===== src/rtl/mbist_mem_router.sv =====
`default_nettype none
// +-----------------------------------------------------------------------------+
// | mbist_mem_router: routes MBIST accesses to NUM_MEM memories, returns tagged  |
// | read data and drains in-flight reads on select change. Option: MBIST_BROADCAST_EN |
// | Revision: 1.0                                                                |
// +-----------------------------------------------------------------------------+
module mbist_mem_router #(
  parameter int DATA_WIDTH = 64,
  parameter int ADDR_WIDTH = 16,
  parameter int NUM_MEM    = 4,
  parameter int SEL_WIDTH  = 3,
  parameter int RD_LATENCY = 1
) (
  input  logic                             clk,
  input  logic                             rst_n,
`ifdef MBIST_BROADCAST_EN
  input  logic                             broadcast_mbist,
  output logic                             miscompare_mbist,
`endif
  input  logic [SEL_WIDTH-1:0]             memory_sel,
  input  logic                             req_mbist,
  input  logic                             write_read_mbist,
  input  logic [ADDR_WIDTH-1:0]            address_mbist,
  input  logic [DATA_WIDTH-1:0]            wdata_mbist,
  output logic                             ready_mbist,
  output logic [DATA_WIDTH-1:0]            rdata_mbist,
  output logic                             rvalid_mbist,
  output logic                             sel_err,
  output logic [NUM_MEM-1:0]               req_mem,
  output logic [NUM_MEM-1:0]               write_read_mem,
  output logic [NUM_MEM*ADDR_WIDTH-1:0]    address_mem,
  output logic [NUM_MEM*DATA_WIDTH-1:0]    wdata_mem,
  input  logic [NUM_MEM*DATA_WIDTH-1:0]    rdata_mem
);

  localparam int DEPTH = RD_LATENCY + 1;
  localparam int CNT_W = $clog2(RD_LATENCY + 3);
  localparam logic [SEL_WIDTH:0] NUM_MEM_C = (SEL_WIDTH+1)'(NUM_MEM);

  localparam logic [1:0] ST_IDLE  = 2'd0;
  localparam logic [1:0] ST_BUSY  = 2'd1;
  localparam logic [1:0] ST_DRAIN = 2'd2;

  logic                             bcast;
  logic [1:0]                       state_q, state_d;
  logic [SEL_WIDTH-1:0]             cur_sel_q, cur_sel_d;
  logic [CNT_W-1:0]                 cnt_q, cnt_d;
  logic [DEPTH-1:0]                 tag_vld_q, tag_vld_d;
  logic [DEPTH-1:0][SEL_WIDTH-1:0]  tag_sel_q, tag_sel_d;
  logic [NUM_MEM-1:0]               req_q, req_d, wr_q, wr_d;
  logic [NUM_MEM*ADDR_WIDTH-1:0]    addr_q, addr_d;
  logic [NUM_MEM*DATA_WIDTH-1:0]    wdata_q, wdata_d;
  logic [DATA_WIDTH-1:0]            rdata_q, rdata_d;
  logic                             rvalid_q, rvalid_d;
  logic                             sel_err_q, sel_err_d;
  logic                             sel_ok, sel_hit, accept, rd_push, ret;

`ifdef MBIST_BROADCAST_EN
  assign bcast = broadcast_mbist;
`else
  assign bcast = 1'b0;
`endif

  assign sel_ok  = {1'b0, memory_sel} < NUM_MEM_C;
  assign sel_hit = (memory_sel == cur_sel_q);
  assign accept  = req_mbist & ready_mbist;
  // Out-of-range reads are consumed without a strobe, so nothing comes back to track.
  assign rd_push = accept & ~write_read_mbist & (bcast | sel_ok);
  assign ret     = tag_vld_q[DEPTH-1];

  always_comb begin
    ready_mbist = 1'b0;
    case (state_q)
      ST_IDLE: ready_mbist = 1'b1;
      ST_BUSY: ready_mbist = bcast | ~req_mbist | sel_hit;
      default: ready_mbist = 1'b0;
    endcase
  end

  always_comb begin
    req_d   = '0;
    wr_d    = '0;
    addr_d  = '0;
    wdata_d = '0;
    for (int i = 0; i < NUM_MEM; i++) begin
      if (accept && (bcast || memory_sel == SEL_WIDTH'(i))) begin
        req_d[i]                             = 1'b1;
        wr_d[i]                              = write_read_mbist;
        addr_d[i*ADDR_WIDTH +: ADDR_WIDTH]   = address_mbist;
        wdata_d[i*DATA_WIDTH +: DATA_WIDTH]  = wdata_mbist;
      end
    end
  end

  // Broadcast reads are tagged as channel 0, which is the channel returned.
  always_comb begin
    tag_vld_d    = {tag_vld_q[DEPTH-2:0], rd_push};
    tag_sel_d    = '0;
    tag_sel_d[0] = bcast ? '0 : memory_sel;
    for (int k = 1; k < DEPTH; k++) tag_sel_d[k] = tag_sel_q[k-1];
  end

  always_comb begin
    rdata_d  = rdata_q;
    rvalid_d = ret;
    if (ret) begin
      for (int i = 0; i < NUM_MEM; i++) begin
        if (tag_sel_q[DEPTH-1] == SEL_WIDTH'(i)) rdata_d = rdata_mem[i*DATA_WIDTH +: DATA_WIDTH];
      end
    end
  end

  always_comb begin
    case ({rd_push, ret})
      2'b10:   cnt_d = cnt_q + CNT_W'(1);
      2'b01:   cnt_d = cnt_q - CNT_W'(1);
      default: cnt_d = cnt_q;
    endcase
  end

  always_comb begin
    state_d   = state_q;
    cur_sel_d = cur_sel_q;
    sel_err_d = sel_err_q | (accept & ~bcast & ~sel_ok);
    if (accept && !bcast) cur_sel_d = memory_sel;
    case (state_q)
      ST_IDLE:  if (rd_push) state_d = ST_BUSY;
      ST_BUSY: begin
        if (cnt_d == '0)                           state_d = ST_IDLE;
        else if (req_mbist && !bcast && !sel_hit)  state_d = ST_DRAIN;
      end
      ST_DRAIN: if (cnt_d == '0) state_d = ST_IDLE;
      default:  state_d = ST_IDLE;
    endcase
  end

  always_ff @(posedge clk or negedge rst_n) begin
    if (!rst_n) begin
      state_q   <= ST_IDLE;
      cur_sel_q <= '0;
      cnt_q     <= '0;
      tag_vld_q <= '0;
      tag_sel_q <= '0;
      req_q     <= '0;
      wr_q      <= '0;
      addr_q    <= '0;
      wdata_q   <= '0;
      rdata_q   <= '0;
      rvalid_q  <= 1'b0;
      sel_err_q <= 1'b0;
    end else begin
      state_q   <= state_d;
      cur_sel_q <= cur_sel_d;
      cnt_q     <= cnt_d;
      tag_vld_q <= tag_vld_d;
      tag_sel_q <= tag_sel_d;
      req_q     <= req_d;
      wr_q      <= wr_d;
      addr_q    <= addr_d;
      wdata_q   <= wdata_d;
      rdata_q   <= rdata_d;
      rvalid_q  <= rvalid_d;
      sel_err_q <= sel_err_d;
    end
  end

`ifdef MBIST_BROADCAST_EN
  logic [DEPTH-1:0] tag_bc_q, tag_bc_d;
  logic             miscmp_q, miscmp_d;

  always_comb begin
    tag_bc_d = {tag_bc_q[DEPTH-2:0], rd_push & bcast};
    miscmp_d = 1'b0;
    if (ret && tag_bc_q[DEPTH-1]) begin
      for (int i = 1; i < NUM_MEM; i++) begin
        if (rdata_mem[i*DATA_WIDTH +: DATA_WIDTH] != rdata_mem[DATA_WIDTH-1:0]) miscmp_d = 1'b1;
      end
    end
  end

  always_ff @(posedge clk or negedge rst_n) begin
    if (!rst_n) begin
      tag_bc_q <= '0;
      miscmp_q <= 1'b0;
    end else begin
      tag_bc_q <= tag_bc_d;
      miscmp_q <= miscmp_d;
    end
  end

  assign miscompare_mbist = miscmp_q;
`endif

  assign req_mem        = req_q;
  assign write_read_mem = wr_q;
  assign address_mem    = addr_q;
  assign wdata_mem      = wdata_q;
  assign rdata_mbist    = rdata_q;
  assign rvalid_mbist   = rvalid_q;
  assign sel_err        = sel_err_q;

endmodule
`default_nettype wire


===== config.mk =====
export PLATFORM = asap7
export DESIGN_NAME = mbist_mem_router
export DESIGN_NICKNAME = d
export VERILOG_FILES = /design/src/rtl/mbist_mem_router.sv
export SDC_FILE = /design/constraint.sdc
export NUM_CORES = 1
export LEC_CHECK = 0
export ABC_AREA = 1
export BUFFER_PORTS_ARGS = -buffer_cell BUFx3_ASAP7_75t_R
export CAP_MARGIN = 20
export CORE_AREA = 1 1 24.3 24.5
export CORNER = WC
export DETAILED_ROUTE_END_ITERATION = 6
export DIE_AREA = 0 0 25.3 25.5
export GPL_TIMING_DRIVEN = 0
export PLACE_DENSITY = 0.84
export SETUP_SLACK_MARGIN = 20.0
export SLEW_MARGIN = 20
export SYNTH_ARGS = -nofsm -noshare
export SYNTH_HDL_FRONTEND = slang
export SYNTH_SLANG_ARGS = --single-unit
export TNS_END_PERCENT = 30

===== constraint.sdc =====
# times in ps, capacitances in fF
create_clock -name clk -period 910 [get_ports clk]
set_input_delay 91 -clock clk [delete_from_list [all_inputs] [get_ports clk]]
set_output_delay 91 -clock clk [all_outputs]
set_load 2 [all_outputs]

Word level (Yosys, flattened, before mapping)

Index checks and enable logic that the tools add are counted.
Widths: inputs -> output; s select.

Bits of input ports: 343
Register bits: 409
Word-level logic and storage cells: 79

$add $sub $neg: 2
Order comparisons: 1
Reduce and logical (&&, ||, !) cells: 13
Eq/ne operators: 14
Multiplexer cells: 27
Bitwise operators: 9

Operators with widths:

| cell                | number |
|---|---|
| $mux 64             | 8 |
| $mux 16             | 4 |
| $eq 3x2->1 const B  | 4 |
| $mux 1              | 8 |
| $mux 2              | 4 |
| $eq 3x1->1 const B  | 2 |
| $logic_not 3->1     | 2 |
| $pmux 2 s3          | 1 |
| $logic_and 1x1->1   | 5 |
| $and 1x1->1         | 4 |
| $eq 2x1->1 const B  | 2 |
| $eq 2x2->1 const B  | 2 |
| $logic_not 2->1     | 2 |
| $ne 2x2->1 const B  | 2 |
| $pmux 2 s2          | 1 |
| $reduce_bool 4->1   | 1 |
| $eq 3x3->1          | 1 |
| $lt 3x3->1 const B  | 1 |
| $ne 3x3->1 const B  | 1 |
| $not 1->1           | 3 |
| $reduce_and 3->1    | 1 |
| $add 2x1->2 const B | 1 |
| $or 1x1->1          | 2 |
| $pmux 1 s2          | 1 |
| 3 further kinds     | 3 |

Depth between registers and ports, before layout

Gate-level depths: netlist of run 1.

Depth after elaboration: 11
Depth in mapped cells: 11

Least setup slack after synthesis of run 1

OpenSTA, ideal clock, no wires.

Path type: reg2reg
Start point: reg cur_sel_q[0]
End point: reg addr_q[0], in the netlist address_mem[0]
Slack: 396.7 ps
Arrival: 480.2 ps
Cell stages (with the launch flop): 10
Library setup time: 33.1 ps
Cell sequence: DFFASRHQNx1 -> XOR2x2 -> NAND3x1 -> AOI211x1 -> INVx3 -> NOR2x2 -> AND3x2 -> BUFx12f -> BUFx12f -> AND2x4

Word-level cells in the longest chain between the ends: 6

Ends and longest elaborated chain:

| item                     | RTL line | source |
|---|---|---|
| start: declaration       | 46       | `logic [SEL_WIDTH-1:0] cur_sel_q, cur_sel_d;` |
| start signal: assignment | 153      | `cur_sel_q <= cur_sel_d;` |
| $eq 3x3->1               | 65       | `assign sel_hit = (memory_sel == cur_sel_q);` |
| $or 1x1->1               | 75       | `ST_BUSY: ready_mbist = bcast \| ~req_mbist \| sel_hit;` |
| $pmux 1 s2               | 73       | `case (state_q)` |
| $and 1x1->1              | 66       | `assign accept = req_mbist & ready_mbist;` |
| $logic_and 1x1->1        | 86       | `if (accept && (bcast \|\| memory_sel == SEL_WIDTH'(i))) begin` |
| $mux 16                  | 86       |  |
| via addr_d[0]            | 51       | `logic [NUM_MEM*ADDR_WIDTH-1:0] addr_q, addr_d;` |
| end signal: assignment   | 159      | `addr_q <= addr_d;` |
| end: declaration         | 51       |  |

The timed path passes the listed nets, and every way through them passes these cells.
A chain may end at the register's enable or synchronous reset.

Worst setup path in the final report of run 1

Start point: reg cur_sel_q[0]
End point: reg addr_q[8], in the netlist address_mem[8]

The elaborated chain is that of the path after synthesis.

==> flow_summary.ini, run 1 <==
[status]
status = complete, no violations

[die]
dieArea_um2 = 645
core_area_um2 = 540
io_pins = 738
initial_utilization_pct = 53.4
fp.dieH_um = 25.5
num_rows = 86
die_x_um = 25.3

[sta]
tightestPinTransition_ps = 238
timing.fmax_ghz = 1.72
drv_slew = 0
fin_crit_ps = 580
setup_violations = 0
maxSlewHeadroom_pct = 25.5
hold_viol_final = 0
fin_skew_ps = 13.8
rsz0062_at_grt = no
fin_ws_ps = 330
finalCritPeriodShare_pct = 63.7

[routing]
ant_nets = 0
drcViolationCount = 0
drt_iter0_drc = 413
wirelength_um = 8680
avgRoutedWirePerCell_um = 2.67
dr_total_vias = 21438
firstDrtPassIters = 4
vias_per_cell = 6.59

[final_layout]
regArea_um2 = 155
num_antenna_cells = 0
fill_cells = 2100
area_delta_synth_final_pct = 36.7
drive_above_1_share_pct = 44.3
multi_input_area_um2 = 96.0
final_cell_mix = 736 x BUFx3, 543 x INVx1, 409 x DFFASRHQNx1, 409 x TIEHIx1, 316 x AND2x4
final_cells = 3255
final_common_cell = BUFx3
fin_nets = 3411

[synth]
synthCells = 1803
yosys.cell_types.count = 25
avgSynthCellArea_um2 = 0.160
yosys_warnings = 1
seq_area_frac_synth_pct = 53.7
synth_area_um2 = 289
synth-seq-cells = 409

[global_routing]
grt_pass1_wl_um = 12500
busiest_layer = M3
grt_use_m4_pct = 9.28
grt_pass1_vias = 20450
use_m2_pct = 29.6
grt_overflow = 0
use_m3_pct = 33.9
grt_max_degree = 84
track_usage_pct = 15.9

[critical_path]
worstPathRequired_ps = 1003
r2r-start = cur_sel_q[0]
crit_chain = XOR2x2 -> NAND3x1 -> AOI211x1 -> INVx3 -> NOR2x2 -> AND3x2 -> BUFx12f -> BUFx12f -> AND2x4
reg2reg_depth = 9
end_kind = flop
r2r-end = address_mem[8]
critPathMaxStageDelay_ps = 114
critPathKind = flop to flop
cp_slowest_cell = AOI211x1
reg2reg_slack_ps = 330
critPathMaxFanout = 10
cp_data_arrival_time_ps = 673
worstSetupStartpointType = flop
worst_path_most_repeated_cell = BUFx12f

[placement]
pre_cts_ws_ps = 328
hpwl_um = 6370
place_congestion = 0.635
port_buffers = 737
placed_cells = 3125

[clocking]
post-cts-setup-buffer-count = 0
cts_buffers = 23
cts_tree = built
clk_path_buf_depth = 3
htreeDepth = 1
cts_root_buffer = BUFx8
insertion_delay_ps = 132
clock_sinks = 409
clkSlewWorstSetupHoldPaths_ps = 24

[power_and_ir_drop]
p_per_area_nw_per_um2 = 2430
ir_drop_v = 0.00137
leakagePower_nw = 5500

[hold_path]
min_path_type = input port to asynchronous set/reset pin

[flow_run]
cap_violations = 0
## metrics by stage
stage	instance area [µm²]	utilization, %	hold WS, ps	power [mW]	TNS, ps
detailed placement	378	70.0	68.9	0.656	0
finish	394	73.0	4.51	0.958	0
CTS	394	73.0	3.19	0.953	0
global placement	376	69.5	67.6	0.650	-5910
global route	394	73.0	0.780	0.984	0
floorplan	306	-	62.8	0.525	0
## metal layers
metal,wire [µm],part of all wire [%]
M2,2230,26
M3,4280,49
M4,1630,19
M5,537,6.2
M6,1,0.012
M7,0,0
## critical path: cells and delay by family (launching register included)
kind,cells,cell delay [ps]
simple gates,4,129
buf+inv,3,117
compound gates,1,114
flops,1,103
xor+xnor,1,65
## power by group
| part | switching [mW] | internal, mW | total, mW |
|---|---|---|---|
| clock network | 0.147 | 0.151 | 0.298 |
| logic | 0.150 | 0.143 | 0.298 |
| registers | 0.0279 | 0.333 | 0.362 |
## cells in the mapped netlist (all sizes together)
| cell type | n | area share [%] |
|---|---|---|
| AOI21 | 7 | 0.28 |
| NAND2 | 69 | 2.1 |
| AOI22 | 64 | 3.2 |
| AO21 | 67 | 2.0 |
| XOR2 | 3 | 0.17 |
| OAI21 | 5 | 0.20 |
| NAND3 | 2 | 0.11 |
| DFFASRHQN | 409 | 54 |
| AND2 | 326 | 16 |
| NOR2 | 74 | 2.3 |
| OR3 | 1 | 0.030 |
| NOR3 | 2 | 0.11 |
| OA21 | 65 | 2.3 |
| AOI211 | 65 | 3.9 |
| TIEHI | 1 | 0.015 |
| INV | 546 | 8.3 |
| AND3 | 6 | 0.20 |
| BUF | 91 | 4.7 |
## layout make-up
cell class                 instances  area share, %
tie                              409           4.54
clock inverter                     9          0.381
clock buffer                      31           2.06
sequential                       409           39.3
multi-input combinational        756           24.3
buffer                            91           3.41
tap                              172           1.27
timing repair buffer             832           18.6
inverter                         546           6.07
## registers in the layout, summed over array words and instances, names as in the netlist
| register | flops |
|---|---|
| address_mem | 64 |
| cnt_q | 2 |
| cur_sel_q | 3 |
| rdata_mbist | 64 |
| req_mem | 4 |
| rvalid_mbist | 1 |
| sel_err | 1 |
| state_q | 2 |
| tag_sel_d | 3 |
| tag_sel_q | 3 |
| tag_vld_q | 2 |
| wdata_mem | 256 |
| write_read_mem | 4 |
## cell families after synthesis
family	count (synthesis)	share of synthesized area [%]
buffers and inverters	637	13.0
and+or+nand+nor	480	21.1
DFF	409	53.7
AOI/OAI and AO/OA	273	12.0
xor gates and xnor gates	3	0.167
other	1	0.0152
## worst max-delay path by stage
stage,slack (ps),cells after the start,end,start
after floorplan,397,9,address_mem[0],cur_sel_q[0]
after global placement,-48,1,rdata_mbist[19],rst_n
after detailed placement,328,10,address_mem[10],memory_sel[2]
after CTS,332,9,address_mem[8],cur_sel_q[0]
after global routing,310,9,address_mem[8],cur_sel_q[0]
final,330,9,address_mem[8],cur_sel_q[0]
## what timing repair did
item | in CTS | in global routing
hold buffers | 90 | 0
resized for setup | 0 | 0
endpoints found under the hold margin | 365 | 0
Note: power is estimated with default switching activity, not from simulation.
==> run 2, diff against run 1 <==
Settings changed: ABC_AREA 1 to 0, CORE_AREA 1 1 24.3 24.5 to not set, CORE_ASPECT_RATIO set to 1.2, CORE_MARGIN set to 1, CORE_UTILIZATION set to 48, DIE_AREA 0 0 25.3 25.5 to not set, PLACE_DENSITY 0.84 to 0.79.
Clock period 910 ps to 470 ps, I/O delays scaled along.
==> run 2 against run 1 <==
Largest power group is now combinational cells. Critical path depth down 2. Maximum frequency grew 25%. Sequential cell count unchanged. Wire length up 14%. Largest cell class unchanged. Clock power up 97%. Non-clock buffer count rose by 399.
==> flow_summary.ini, run 2 <==
[critical_path]
worstSetupStartpointType = flop
critPathMaxFanout = 10
cp_data_arrival_time_ps = 559
worstPathRequired_ps = 566
end_kind = flop
critPathKind = flop to flop

[power_and_ir_drop]
ir_drop_v = 0.00303
leakagePower_nw = 6060
finalPower_mw = 2.02
p_per_area_nw_per_um2 = 4650

[flow_run]
cap_violations = 0

[final_layout]
largest_reg_flops = 256
final_cells = 3671
num_antenna_cells = 0
fin_nets = 3798
area_delta_synth_final_pct = 45.4
drive_above_1_share_pct = 54.7
final_cell_mix = 747 x BUFx3, 528 x BUFx2, 475 x INVx1, 409 x DFFASRHQNx1, 409 x TIEHIx1
fill_cells = 2275
final_common_cell = BUFx3
finalCoreUtilization_pct = 70.8

[die]
dieArea_um2 = 726
core_area_um2 = 612
die_x_um = 24.8
num_rows = 100
initial_utilization_pct = 48.7
io_pins = 738
fp.dieH_um = 29.3

[clocking]
htreeDepth = 1
cts_root_buffer = BUFx8
cts_buffers = 22
clkSlewWorstSetupHoldPaths_ps = 26
insertion_delay_ps = 133
clk_path_buf_depth = 3
clock_sinks = 409
cts_tree = built

[sta]
maxSlewHeadroom_pct = 42.1
setup_violations = 0
tightestPinTransition_ps = 185
hold_viol_final = 0
rsz0062_at_grt = yes
finalCritPeriodShare_pct = 98.3
drv_slew = 0
timing.fmax_ghz = 2.16
fin_skew_ps = 13.5
fin_crit_ps = 462

[synth]
yosys.area.top_type_share_pct = 52.0
avgSynthCellArea_um2 = 0.165
seq_area_frac_synth_pct = 52.0
yosys.cell_types.count = 28
yosys_warnings = 1
synthCells = 1809
synth-seq-cells = 409
synth_area_leaders = DFFASRHQNx1 52%, AND2x4 15%, INVx1 7.0%
synth_area_um2 = 298
synth_commonest_cells = 475 x INVx1, 409 x DFFASRHQNx1, 316 x AND2x4, 140 x AND2x2, 72 x BUFx2
synthArstFlopShare_pct = 100
synth.most_common_cell = INVx1
synth_area_leader_cell = DFFASRHQNx1
synth_ff_type = DFFASRHQNx1

[placement]
hpwl_um = 6560
port_buffers = 737
placed_cells = 3159
place_congestion = 0.701

[global_routing]
track_usage_pct = 15.2
use_m2_pct = 28.7
grt_max_degree = 88
busiest_layer = M3
grt_use_m4_pct = 9.66
use_m3_pct = 31.8
grt_overflow = 0
grt_pass1_vias = 22436
grt_pass1_wl_um = 13700

[routing]
dr_total_vias = 24046
ant_nets = 0
firstDrtPassIters = 4
vias_per_cell = 6.55
drcViolationCount = 0
wirelength_um = 9900
avgRoutedWirePerCell_um = 2.70
drt_iter0_drc = 485

[hold_path]
min_path_type = input port to flop

[status]
status = complete, no violations
[run 2: changes by cell type in the layout (fill, tap and decap cells not counted), sizes merged, moves of 4 or more]
cell / change
BUF: +403
AOI21: +58
INV: -72
OA31: +64
AOI22: -64
AO21: -62
NOR2: -71
AND2: +130
AND4: +67
OAI21: -4
OA21: -64
[run 2: cell type report]
type                    instances  area (µm²)  share of cell area (%)
multi-input cells             816         108                    24.9
repair buffers               1214         102                    23.5
tie cells                     409        17.9                    4.12
well taps                     200        5.83                    1.34
plain buffers                 108        14.9                    3.43
flip-flops and latches        409         155                    35.7
inverters                     475        20.8                    4.79
clock buffers                  35        8.82                    2.03
clock inverters                 5       0.510                   0.118
[run 2: power breakdown]
part / leakage [nW] / switching [mW] / total, mW / internal [mW]
logic: 5050 / 0.346 / 0.728 / 0.377
registers: 815 / 0.0438 / 0.704 / 0.659
clock network: 196 / 0.276 / 0.586 / 0.310
[run 2: cells by family (layout without fill, tap and decap cells)]
| family | count (synthesis) | after routing | share of synthesized area (%) |
|---|---|---|---|
| simple gates | 606 | 606 | 24.3 |
| buf+inv | 583 | 1837 | 11.9 |
| flops | 409 | 409 | 52.0 |
| compound gates | 204 | 204 | 11.5 |
| xor+xnor | 6 | 6 | 0.323 |
| other cells | 1 | 409 | 0.0147 |
[run 2: per-layer routing]
metal  share of wire (%)  routed length, µm
M5                   5.0                490
M7                  0.14                 14
M6                 0.071                  7
M2                    27               2620
M3                    49               4850
M4                    19               1910
[run 2: what timing repair did]
| item | CTS | global route |
|---|---|---|
| hold buffers | 425 | 36 |
| hold endpoints to repair | 582 | 64 |
| pin swaps | 6 | 2 |
| gates cloned | 5 | 0 |
| endpoints found under the setup margin | 387 | 381 |
| setup buffers | 4 | 2 |
[run 2: final timing paths]
kind	start	end	slack, ps	cells past startpoint
worst min-delay path	rdata_mem[152]	rdata_mbist[24]	5	5
worst max-delay path	cur_sel_q[2]	wdata_mem[35]	8	7
max in group asynchronous	rst_n	rdata_mbist[46]	218	7
worst max register to register	cur_sel_q[2]	wdata_mem[35]	8	7
worst min register to register	tag_sel_d[5]	tag_sel_q[5]	63	1
min in group asynchronous	rst_n	wdata_mem[100]	17	5
[run 2: metrics by stage]
stage	setup slack (ps)	hold WS [ps]	area, µm²	TNS (ps)
floorplan	26.2	18.8	316	0
global placement	-436	60.6	387	-161742
detailed placement	-18.5	60.7	389	-1279
CTS	5.64	0.0557	431	0
global route	-1.33	-0.532	434	-3.64
finish	7.82	4.90	434	0
[run 2: critical path: stages, from the launching register on]
cell and delay (ps):
DFFASRHQNx1 98, XOR2x2 63, AO31x2 34, AND4x2 68, AND3x4 54, BUFx12f 33, BUFx12f 33, AND2x4 30
